File: src/rtl/idct_block_scheduler.sv
// rtl/idct_block_scheduler.sv - ping-pong buffer scheduler around a Fast IDCT core
module idct_block_scheduler #(
  parameter int ROWS         = 8,
  parameter int CORE_TIMEOUT = 4095
) (
  input  logic        clock,
  input  logic        reset,
  input  logic        in_valid,
  output logic        in_ready,
  output logic        in_we,
  output logic        in_buf,
  output logic [3:0]  in_row,
  output logic        core_start,
  output logic        core_buf,
  input  logic        core_done,
  output logic        out_valid,
  input  logic        out_ready,
  output logic        out_buf,
  output logic [3:0]  out_row,
  output logic        out_last,
  output logic        err_timeout,
  output logic [15:0] blocks_done
);

  typedef enum logic [2:0] {FREE, LOADING, READY, COMPUTE, RESULT} buf_state_t;
  typedef enum logic {IDLE, WAIT} core_state_t;

  localparam int             TW         = (CORE_TIMEOUT < 2) ? 1 : $clog2(CORE_TIMEOUT + 1);
  localparam logic [3:0]     LAST_ROW   = 4'(ROWS - 1);
  localparam logic [TW-1:0]  TIMER_LAST = TW'(CORE_TIMEOUT - 1);

  buf_state_t    buf_state [2];
  core_state_t   core_state;
  core_state_t   core_next;
  logic          wr_ptr;
  logic          cmp_ptr;
  logic          rd_ptr;
  logic [TW-1:0] wait_cnt;
  logic          core_finish;
  logic          core_timeout;
  logic          in_last;
  logic          out_fire;
  logic          out_fire_last;

  // Handshake decode uses registered buffer state only; everything is held quiet during reset.
  assign in_ready      = !reset && (buf_state[wr_ptr] == FREE || buf_state[wr_ptr] == LOADING);
  assign in_we         = in_valid && in_ready;
  assign in_buf        = wr_ptr;
  assign in_last       = in_we && (in_row == LAST_ROW);
  assign core_buf      = cmp_ptr;
  assign out_valid     = !reset && (buf_state[rd_ptr] == RESULT);
  assign out_buf       = rd_ptr;
  assign out_last      = out_valid && (out_row == LAST_ROW);
  assign out_fire      = out_valid && out_ready;
  assign out_fire_last = out_fire && out_last;

  // Core FSM state register.
  always_ff @(posedge clock) begin
    if (reset) core_state <= IDLE;
    else       core_state <= core_next;
  end

  // Core FSM next state: launch on a READY buffer, finish on done or timeout.
  always_comb begin
    core_next    = core_state;
    core_start   = 1'b0;
    core_finish  = 1'b0;
    core_timeout = 1'b0;
    case (core_state)
      IDLE: begin
        if (!reset && buf_state[cmp_ptr] == READY) begin
          core_start = 1'b1;
          core_next  = WAIT;
        end
      end
      WAIT: begin
        if (core_done) begin
          core_finish = 1'b1;
          core_next   = IDLE;
        end else if (wait_cnt == TIMER_LAST) begin
          core_finish  = 1'b1;
          core_timeout = 1'b1;
          core_next    = IDLE;
        end
      end
      default: core_next = IDLE;
    endcase
  end

  // Counts WAIT cycles; value k-1 during the k-th WAIT cycle.
  always_ff @(posedge clock) begin
    if (reset || core_state != WAIT || core_finish) wait_cnt <= '0;
    else                                            wait_cnt <= wait_cnt + 1'b1;
  end

  // Per-buffer lifecycle; the events in one cycle always hit buffers in distinct states.
  always_ff @(posedge clock) begin
    if (reset) begin
      buf_state[0] <= FREE;
      buf_state[1] <= FREE;
    end else begin
      for (int i = 0; i < 2; i++) begin
        if (in_we && wr_ptr == 1'(i))          buf_state[i] <= in_last ? READY : LOADING;
        if (core_start && cmp_ptr == 1'(i))    buf_state[i] <= COMPUTE;
        if (core_finish && cmp_ptr == 1'(i))   buf_state[i] <= RESULT;
        if (out_fire_last && rd_ptr == 1'(i))  buf_state[i] <= FREE;
      end
    end
  end

  // Row counters, ring pointers, sticky timeout flag and drained-block count.
  always_ff @(posedge clock) begin
    if (reset) begin
      in_row      <= '0;
      out_row     <= '0;
      wr_ptr      <= 1'b0;
      cmp_ptr     <= 1'b0;
      rd_ptr      <= 1'b0;
      err_timeout <= 1'b0;
      blocks_done <= '0;
    end else begin
      if (in_we) begin
        if (in_last) begin
          in_row <= '0;
          wr_ptr <= ~wr_ptr;
        end else begin
          in_row <= in_row + 4'd1;
        end
      end
      if (core_finish)  cmp_ptr     <= ~cmp_ptr;
      if (core_timeout) err_timeout <= 1'b1;
      if (out_fire) begin
        if (out_last) begin
          out_row     <= '0;
          rd_ptr      <= ~rd_ptr;
          blocks_done <= blocks_done + 16'd1;
        end else begin
          out_row <= out_row + 4'd1;
        end
      end
    end
  end

endmodule

File: config.mk
export PLATFORM = ihp-sg13g2
export DESIGN_NAME = idct_block_scheduler
export DESIGN_NICKNAME = d
export VERILOG_FILES = /design/src/rtl/idct_block_scheduler.sv
export SDC_FILE = /design/constraint.sdc
export NUM_CORES = 1
export LEC_CHECK = 0
export ABC_AREA = 1
export ABC_CLOCK_PERIOD_IN_PS = 1450
export BUFFER_PORTS_ARGS = -buffer_cell sg13g2_buf_2
export CAP_MARGIN = 20
export CORE_MARGIN = 20
export CORE_UTILIZATION = 51
export DETAILED_ROUTE_END_ITERATION = 8
export PLACE_DENSITY = 0.77
export SYNTH_ARGS = -nofsm -noshare
export SYNTH_HDL_FRONTEND = slang
export SYNTH_SLANG_ARGS = --single-unit
File: constraint.sdc
create_clock -name clock -period 1.45 [get_ports clock]
set_clock_uncertainty 0.2 [all_clocks]
set_input_delay 0.145 -clock clock [delete_from_list [all_inputs] [get_ports clock]]
set_output_delay 0.145 -clock clock [all_outputs]
set_load 0.02 [all_outputs]
### Yosys cells after proc, flatten, opt, wreduce, memory -nomap -nowiden

Memories as Yosys holds them, arrays and structs flattened. A register that Yosys moved wholly into a read port is not among the register bits.
Index checks and enable logic that the tools add are counted.

| word-level totals | value |
|---|---|
| register bits after elaboration | 41 |
| bits in latches | 0 |
| bits in writable memories | 6 |
| memory bits (read-only) | 0 |
| bits of input ports | 5 |
| output and inout bits | 33 |
| word-level logic and storage cells | 108 |
| memories kept | 1 |

Memories:

| memory | depth | width | read ports | clocked after memory_dff | wr ports | RTL line | RTL |
|---|---|---|---|---|---|---|---|
| buf_state | 2 | 3 | 3 | 3 | 2 | 32 | `buf_state_t buf_state [2];` |

| operators by class | value |
|---|---|
| add/sub/neg operators | 4 |
| multiply operators | 0 |
| div/mod/pow operators | 0 |
| magnitude comparators | 0 |
| equal/unequal tests | 6 |
| shift operators | 0 |
| muxes and demuxes | 53 |
| bitwise operators | 12 |
| reduce and logical (&&, ||, !) cells | 23 |

Operator list:

| operator | count |
|---|---|
| 1-bit 2-to-1 mux | 41 |
| 3-bit 2-to-1 mux | 8 |
| 16-bit by 1-bit adder with 16-bit output, second input constant | 1 |
| 1-bit logical AND | 16 |
| 12-bit by 1-bit adder with 12-bit output, second input constant | 1 |
| 12-bit equality test, second input constant | 1 |
| 4-bit by 1-bit adder with 4-bit output, second input constant | 2 |
| 4-bit by 3-bit equality test with 1-bit output, second input constant | 2 |
| 4-bit 2-to-1 mux | 2 |
| 1-bit OR | 8 |
| 1-bit NOT | 4 |
| 2-bit AND reduction | 2 |
| 3-bit by 1-bit equality test with 1-bit output, second input constant | 1 |
| 3-bit by 2-bit equality test with 1-bit output, second input constant | 1 |
| 3-bit equality test, second input constant | 1 |
| 3-bit logical NOT | 1 |
| 1-bit logical OR | 3 |
| 2-bit 2-to-1 mux | 1 |
| 1-bit case mux with 2 select lines | 1 |
| 1-bit logical NOT | 1 |

### Logic depth before layout (Yosys ltp)

Gate-level depths: netlist of the first run.

| logic depth | value |
|---|---|
| word-level depth | 12 |
| mapped depth | 14 |
| gate-level depth less buffers | 14 |

### Worst setup path after synthesis of the first run

OpenSTA, ideal clock, no wires.

| path | value |
|---|---|
| kind | register to register |
| from | register blocks_done[1] |
| to | register blocks_done[15] |
| library setup time | 0.119 ns |
| arrival time | 1.161 ns |
| data required time | 1.131 ns |
| path slack | -0.030 ns |
| stages on the path, launching flop included | 10 |
| buffers on the path | 0 |
| clock period less this slack | 1.480 ns |
| cell sequence | dfrbpq_1 > nand2_1 > nor3_1 > nand3_1 > nor3_2 > nand3_1 > nor3_2 > nand2_2 > nand2b_2 > nor2b_2 |

| on the way | value |
|---|---|
| longest elaborated chain between the ends | 1 |

Ends and longest elaborated chain:

| item | RTL line | RTL |
|---|---|---|
| from (decl) | 22 | `output logic [15:0] blocks_done` |
| from (signal assigned) | 136 | `blocks_done <= blocks_done + 16'd1;` |
| 16-bit by 1-bit adder with 16-bit output | 136 |  |

No other way between the ends.
A chain may end at the register's enable or synchronous reset.

==> impl_metrics.ini, run 1 <==
[status]
violations = setup timing
status = finished, violations left

[critical_path]
crit_top_cell = nand2_2
crit_required_ns = 1.37
arrival_ns = 1.44
crit_slowest_cell = dfrbpq_2
cpPeakStageDelay_ns = 0.20
cp_cell_sequence = nand2_2 > inv_2 > nand2_2 > nand2_2 > nand3_1 > buf_2 > inv_4 > nand2_2 > inv_4 > nand2_2 > nor2b_2 > nand3_1 > inv_1 > nand2_1 > nand2_1
worstPathMaxFanout = 5
worstSetupPathType = reg -> reg
endpoint_kind = flop
critPathLaunchType = flop

[global_route]
grt_usage = 0.0680
overflow = 0
grt_pass1_vias = 2358
antenna_found_initial = 0
grt_pass1_wl_um = 13600
grt_max_degree = 9

[routing]
wl_um = 8810
first_pass_iters = 4
vias_per_cell = 5.18
dr.first_iter.drc_count = 136
drcViolationCount = 0
ant_nets = 0
routedWlPerCell_um = 19.0
via_count = 2403

[clocking]
cts_sinks = 50
insertion_delay_ns = 0.23
numCtsBuffers = 9
root_buffer = buf_4
path_clk_slew_ns = 0.05
cts_tree = built
cts_max_path_buffers = 2
htree_levels = 3

[timing]
drv_slew = 0
final_hold_viol_count = 0
layout_worst_path_cycle_share = 1.05
fmax_mhz = 659
maxSlewHeadroom = 0.918
drv_fanout = 0
worst_slack_ns = -0.0683
tightest_slew_ns = 0.205
setup_viol = 10
period_needed_ns = 1.52
rsz0062_at_grt = yes

[logic_synthesis]
ys_seq_area_frac = 0.550
synthFlopType = dfrbpq_1
syn_area_um2 = 4460
synth-seq-cells = 50
synth_cell_types = 28
syn-instance-count = 291
yosys_warnings = 1
synth.avg_cell_area_um2 = 15.3

[pwr]
p_per_area_nw_per_um2 = 402
leakagePower_nw = 179
ir_drop_mv = 2.96
p_sw_frac = 0.144
p_clk_frac = 0.218
p_seq_frac = 0.750
internal_power_mw = 2.14
switchingPower_mw = 0.359
power_frac_comb = 0.032

[placed_design]
dp_cells = 423
gp_congestion = 0.511
port_buffers = 37
hpwl_um = 6540
pre_cts_slack_ns = -0.0656

[floorplan]
io_pins = 38
num_tap_cells = 0
start_util = 0.527
die_h_um = 133
die-area_um2 = 17800
core-area_um2 = 8450
die_x_um = 133
rows = 24

[finish]
final_cell_count_no_fill = 464
final_nets = 465
area_growth_syn_to_layout_pct = 39.2
drive_gt1_frac = 0.284
n_antenna_cell = 0
fill_cells = 375

[flow_run]
drv_cap = 0

[min_path]
hp-class = in -> reg
## cells by family after synthesis
logic type	Yosys count	synth area share
buffers and inverters	46	0.0607
other	1	0.00163
AND/OR/NAND/NOR	165	0.326
flip-flops	50	0.550
XOR/XNOR	1	0.00326
AO/OA/AOI/OAI	28	0.0590
## registers in the layout (all words and copies together), names as in the netlist, 4 cells and up, named ones only
register,flops
buf_state,6
blocks_done,16
in_row,4
out_row,4
wait_cnt,12
## final timing paths
kind	slack, ns	end	from	cells after the start
worst max-delay path	-0.07	buf_state[0][1]	flop	15
worst min register to register	0.08	wait_cnt[0]	wait_cnt[0]	1
worst min-delay path	0.06	in_row[0]	reset	5
worst max register to register	-0.07	buf_state[0][1]	flop	15
## per-stage QoR
| stage | utilization | TNS (ns) | power (mW) | hold WS [ns] | area [µm²] |
|---|---|---|---|---|---|
| CTS | 0.695 | -0.0229 | 2.51 | 0.0515 | 5880 |
| global route | 0.734 | -2.10 | 2.57 | 0.0688 | 6200 |
| global placement | 0.651 | -0.0274 | 1.96 | 0.0780 | 5500 |
| finish | 0.734 | -0.266 | 2.50 | 0.0611 | 6200 |
| floorplan | - | -0.00486 | 1.94 | 0.0588 | 4830 |
| detailed placement | 0.651 | -0.199 | 1.97 | 0.0793 | 5500 |
## Yosys cell counts, types with 3 or more instances
master / count / area share
a21oi_1: 16 / 0.033
and2_1: 4 / 0.0081
and3_1: 5 / 0.014
buf_1: 4 / 0.0065
dfrbpq_1: 50 / 0.55
inv_1: 38 / 0.046
nand2_1: 37 / 0.060
nand2_2: 6 / 0.015
nand3_1: 15 / 0.031
nand4_1: 3 / 0.0073
nor2_1: 42 / 0.068
nor2_2: 4 / 0.0098
nor2b_2: 3 / 0.0086
nor3_1: 34 / 0.069
nor3_2: 3 / 0.011
o21ai_1: 10 / 0.020
## layer usage
layer / part of all wire / global-route usage / routed length, µm
Metal5: 0.00079 / 0 / 7
Metal4: 0.043 / 0 / 380
Metal3: 0.39 / 0.0968 / 3480
Metal2: 0.56 / 0.187 / 4950
## cell type report
cell class	instances	area (µm²)	share of cell area
Clock buffer	9	131	0.0211
Clock inverter	6	32.7	0.00526
Inverter	41	252	0.0407
Multi-Input combinational cell	194	1900	0.306
Sequential cell	50	2460	0.397
Tie cell	50	363	0.0585
Timing Repair Buffer	114	1060	0.171
## cells in the final DEF (no fill, tap or decap), types with 8 or more instances in the layout
cell and count:
buf_1 59, tiehi 50, buf_2 45, dfrbpq_1 42
inv_1 39, nor2_1 32, nor3_1 28, nand2_1 26
nand2_2 17, nand3_1 15, nor2_2 14, o21ai_1 10
buf_4 10, nor3_2 9, a21oi_2 8, a21oi_1 8
dfrbpq_2 8
## repair_timing
item | 4_1_cts | 5_1_grt
setup endpoints to repair | 13 | 38
resized for setup | 16 | 51
hold buffers | 3 | 0
setup buffers | 13 | 12
hold endpoints to repair | 2 | 0
pin swaps | 12 | 22
## critical path: cells and delay by family (launching register included)
family,cells,cell delay [ns]
simple gates,10,0.68
buf+inv,5,0.32
flops,1,0.20
## power by group through the flow
stage | Clock, mW | Sequential [mW] | Combinational [mW]
floorplan | 0 | 1.90 | 0.0426
global placement | 0 | 1.90 | 0.0658
detailed placement | 0 | 1.90 | 0.0669
CTS | 0.572 | 1.87 | 0.0719
global route | 0.611 | 1.87 | 0.0905
finish | 0.543 | 1.87 | 0.0798
Note: power is estimated with default switching activity, not from simulation.
==> run 2: changes to the inputs <==
Settings changed: ABC_AREA 1 to not set, CORE_UTILIZATION 51 to 52, PLACE_DENSITY 0.77 to 0.78.
==> run 2 against run 1 <==
Effect of this change:
- critical path type unchanged
- the run now ends clean
- synthesized cell count down 4.8%
- non-clock buffer count down 47
- utilization is 6.1 points lower
- flip-flop and latch count stayed put
- cell count is 14% lower
- highest routed layer is now Metal4
- hold slack lost 0.041 ns
- worst setup slack improved by 0.15 ns
- area after synthesis is 6.6% higher
- clock power is essentially flat
- total power down 0.24%
- register-to-register slack improved by 0.15 ns
==> impl_metrics.ini, run 2 <==
[global_route]
overflow = 0
metal2_usage = 0.184
grt_pass1_wl_um = 13500
grt-busiest-layer = Metal2
grt_pass1_vias = 2181
grtUsagemetal4 = 0
antenna_found_initial = 0
metal3_usage = 0.0912
grt_max_degree = 9
grt_usage = 0.0658

[floorplan]
start_util = 0.551
rows = 24
core-area_um2 = 8620
die_x_um = 136
io_pins = 38
die-area_um2 = 18400
num_tap_cells = 0
die_h_um = 136

[clocking]
path_clk_slew_ns = 0.05
cts_tree = built
numCtsBuffers = 9
insertion_delay_ns = 0.23
cts_max_path_buffers = 2
root_buffer = buf_4
htree_levels = 3
cts_sinks = 50

[logic_synthesis]
synth_largest_area_cell = dfrbpq_1
synth_xor_area_frac = 0.0978
synth_comb_area_leader = simple AND/OR/NAND/NOR gates
syn-instance-count = 277
ys_top_cells_by_area = dfrbpq_1, nor2_1, xnor2_1
ys_seq_area_frac = 0.516
synthSimpleGateAreaFrac = 0.298
synth.avg_cell_area_um2 = 17.1
synth-compound-area-share = 0.0496
synth-seq-cells = 50
synth_cell_types = 30
syn_area_um2 = 4750
post-synth-top-count-cell = dfrbpq_1
synthFlopType = dfrbpq_1
yosysTopAreaCellShare = 0.516
synthMuxAreaShare = 0.00382
yosys-top-cells-count = dfrbpq_1, nor2_1, xnor2_1
yosys_warnings = 1

[timing]
tightest_slew_ns = 0.306
setup_viol = 0
worst_slack_ns = 0.0788
period_needed_ns = 1.37
maxSlewHeadroom = 0.878
hold_slack_ns = 0.0203
tns_ns = 0
final_hold_viol_count = 0
drv_slew = 0
layout_worst_path_cycle_share = 0.946
fmax_mhz = 729
drv_fanout = 0

[min_path]
hp-class = in -> reg

[critical_path]
worstSetupPathType = reg -> reg
worst-path-buf-inv = 1
crit_slowest_cell = or4_1
endpoint_kind = flop
critPathLaunchType = flop
cpLargestDelayFamily = simple AND/OR/NAND/NOR gates
cp_cell_sequence = nand3_1 > or4_1 > buf_2 > nor4_2 > xnor2_1 > nor2_1
crit_required_ns = 1.36
arrival_ns = 1.29
cpPeakStageDelay_ns = 0.28
worstPathMaxFanout = 7

[routing]
metal2Wirelength_um = 4920
first_pass_iters = 4
ant_nets = 0
dr.first_iter.drc_count = 143
dr_wl_metal3_um = 3110
wl_metal4_um = 231
wl_um = 8270
routedWlPerCell_um = 20.8
drcViolationCount = 0
via_count = 2132
vias_per_cell = 5.36

[placed_design]
hpwl_um = 6530
pre_cts_slack_ns = 0.0360
dp_cells = 377
port_buffers = 37
placed_cell_area_um2 = 5540
gp_congestion = 0.471

[pwr]
leakagePower_nw = 195
internal_power_mw = 2.13
ir_drop_mv = 7.19
p_total_mw = 2.49
p_sw_frac = 0.144
power_frac_comb = 0.029
p_seq_frac = 0.752
p_per_area_nw_per_um2 = 429
switchingPower_mw = 0.358
p_clk_frac = 0.219

[finish]
drive_gt1_frac = 0.166
fill_cells = 449
largest_reg_flops = 16
final_cell_count_no_fill = 398
final_nets = 399
registers.top_by_ff_count = blocks_done
n_antenna_cell = 0
top_regs = blocks_done x16, wait_cnt x12, buf_state x6
utilization = 0.673
final_cell_mix = tiehi, nor2_1, dfrbpq_1
stdcell_area_um2 = 5810
area_growth_syn_to_layout_pct = 22.2
seq_area_um2 = 2450
layout_commonest_cell = tiehi
multi_input_area_um2 = 2160

[flow_run]
drv_cap = 0

[status]
status = complete, no violations
## run 2: tightest hold or removal path, cell delays in order
cell	delay [ns]
buf_2	0.09
nand4_1	0.06
xor2_1	0.08
nor2_1	0.04
## run 2: final cells by class
type                            instances  area share
Sequential cell                        50       0.423
Inverter                               12      0.0113
Multi-Input combinational cell        204       0.373
Clock buffer                            9      0.0225
Tie cell                               50      0.0625
Timing Repair Buffer                   67       0.103
Clock inverter                          6     0.00563
## run 2: worst paths after layout
| path | startpoint | to | slack [ns] | cells after the start |
|---|---|---|---|---|
| worst max register to register | out_row[1] | blocks_done[13] | 0.08 | 6 |
| worst min-delay path | in_valid | in_row[2] | 0.02 | 4 |
| worst min register to register | err_timeout | err_timeout | 0.09 | 2 |
| worst max-delay path | out_row[1] | blocks_done[13] | 0.08 | 6 |
## run 2: repair_timing
item / 4_1_cts / 5_1_grt
hold buffers: 2 / 0
hold endpoints to repair: 3 / 0
setup endpoints to repair: 1 / 23
setup buffers: 0 / 4
resized for setup: 1 / 7
pin swaps: 0 / 2
## run 2: per-layer routing
metal	share of wire	vias up
Metal5	0	-
Metal1	-	1174
Metal2	0.60	923
Metal4	0.028	0
Metal3	0.38	35
## run 2: power groups by stage
stage                     sequential [mW]  combinational, mW  clock, mW
after global routing                 1.87             0.0800      0.613
after CTS                            1.87             0.0668      0.565
after global placement               1.90             0.0620          0
after floorplan                      1.90             0.0390          0
after detailed placement             1.90             0.0634          0
final                                1.87             0.0717      0.546
## run 2: logic make-up after synthesis
logic type / count (synthesis)
compound gates: 24
mux: 1
buf+inv: 22
simple gates: 147
other cells: 1
xor+xnor: 32
flops: 50
==> run 3: changes to the inputs <==
Settings changed: CORE_ASPECT_RATIO set to 0.5, SKIP_CTS_REPAIR_TIMING set to 1.
==> run 3 against run 2 <==
Effect of this change:
- first-iteration DRC count is 7.0% lower
- clock power down 0.7%
- fmax grew 0.74%
- utilization shrank 0.62 points
- worst setup slack better by 0.010 ns
- hold slack improved by 0.0064 ns
- critical path depth unchanged
- clock-buffer cell count stayed put
- flip-flop and latch count unchanged
- non-clock buffer count fell by 1
- final area decreased by 0.41%
- global-route usage shrank 0.66 points
==> impl_metrics.ini, run 3 (synthesis gave the netlist of run 2 again) <==
[status]
status = complete, no violations

[floorplan]
core-area_um2 = 8670
io_pins = 38
rows = 17
num_tap_cells = 0
die_x_um = 175
die_h_um = 108
start_util = 0.548
die-area_um2 = 18800

[critical_path]
cpLargestDelayFamily = simple AND/OR/NAND/NOR gates
worstPathMaxFanout = 7
worst-path-buf-inv = 1
critPathLaunchType = flop
crit_required_ns = 1.37
crit_slowest_cell = or4_1
cpPeakStageDelay_ns = 0.27
cp_cell_sequence = nand3_1 > or4_1 > buf_4 > nor4_2 > xnor2_1 > nor2_1
arrival_ns = 1.28
endpoint_kind = flop
worstSetupPathType = reg -> reg

[pwr]
p_clk_frac = 0.218
p_per_area_nw_per_um2 = 430
power_frac_comb = 0.029
p_sw_frac = 0.142
p_seq_frac = 0.753
ir_drop_mv = 4.70
internal_power_mw = 2.13
leakagePower_nw = 203
switchingPower_mw = 0.354

[routing]
dr_wl_metal3_um = 2960
drcViolationCount = 0
vias_per_cell = 5.45
metal2Wirelength_um = 4740
via_count = 2162
first_pass_iters = 4
wl_um = 7980
wl_metal4_um = 270
dr.first_iter.drc_count = 133
routedWlPerCell_um = 20.1
ant_nets = 0

[finish]
layout_commonest_cell = tiehi
drive_gt1_frac = 0.164
n_antenna_cell = 0
top_regs = blocks_done x16, wait_cnt x12, buf_state x6
area_growth_syn_to_layout_pct = 21.7
final_nets = 398
stdcell_area_um2 = 5780
registers.top_by_ff_count = blocks_done
final_cell_mix = tiehi, nor2_1, dfrbpq_1
largest_reg_flops = 16

[clocking]
path_clk_slew_ns = 0.05
insertion_delay_ns = 0.23
root_buffer = buf_4
htree_levels = 3
numCtsBuffers = 9
cts_sinks = 50
cts_max_path_buffers = 2
cts_tree = built

[timing]
drv_slew = 0
final_hold_viol_count = 0
maxSlewHeadroom = 0.895
period_needed_ns = 1.36
tns_ns = 0
layout_worst_path_cycle_share = 0.939
drv_fanout = 0
setup_viol = 0
fmax_mhz = 735
rsz0062_at_grt = no
tightest_slew_ns = 0.263

[global_route]
overflow = 0
antenna_found_initial = 0
grt_pass1_wl_um = 12800
grt_pass1_vias = 2145
grt_max_degree = 9
grt_usage = 0.0592

[placed_design]
hpwl_um = 6280
placed_cell_area_um2 = 5540
port_buffers = 37
gp_congestion = 0.462

[flow_run]
drv_cap = 0

[min_path]
hp-class = in -> reg
==> run 3: changes by cell type in the layout (fill, tap and decap cells not counted) <==
cell	change
nor3_1	-1
buf_2	+1
nor3_2	+1
buf_8	-1
buf_1	-3
buf_4	+1
dlygate4sd3_1	+1
nor2b_2	-1
nor4_1	+2
nor2b_1	+1
nor4_2	-2
==> run 3: path summary, 6_finish.rpt <==
kind,from,to,slack [ns],cells after the start
hold / removal,out_ready,out_row[2],0.03,5
setup / recovery,out_row[2],blocks_done[11],0.09,6
hold reg to reg,err_timeout,err_timeout,0.08,2
setup reg to reg,out_row[2],blocks_done[11],0.09,6
==> run 3: per-layer routing <==
| layer | vias to the layer above | track usage | part of all wire |
|---|---|---|---|
| Metal1 | 1168 | - | - |
| Metal2 | 935 | 0.175 | 0.59 |
| Metal3 | 57 | 0.0771 | 0.37 |
| Metal4 | 2 | 0 | 0.034 |
| Metal5 | - | 0 | 0.00075 |
==> run 3: area by class of cell <==
type                    instances  area (µm²)
fillers                       441        2880
flip-flops and latches         50        2450
multi-input cells             204        2150
repair buffers                 66         591
tie cells                      50         363
clock buffers                   9         131
inverters                      12        65.3
clock inverters                 6        32.7
==> run 3: power groups by stage <==
stage	Combinational, mW	Clock [mW]	Sequential, mW
CTS	0.0640	0.558	1.87
global placement	0.0629	0	1.90
floorplan	0.0390	0	1.90
detailed placement	0.0638	0	1.90
finish	0.0718	0.542	1.87
global route	0.0805	0.605	1.87
==> run 3: metrics by stage <==
stage	power, mW	utilization	std cells	setup slack [ns]	hold slack [ns]
6_report	2.49	0.667	397	0.0888	0.0267
5_1_grt	2.56	0.667	397	0.000144	0.0456
4_1_cts	2.49	0.658	393	0.0228	-0.0496
3_5_place_dp	1.96	0.639	378	0.0787	0.0743
3_3_place_gp	1.96	0.639	378	0.0979	0.0731
2_1_floorplan	1.94	-	326	0.0670	0.0913
==> run 3: worst min-delay path, cell delays in order <==
cell and delay (ns):
buf_2 0.06, inv_1 0.06, nor4_1 0.07, xnor2_1 0.07, nor2_1 0.03
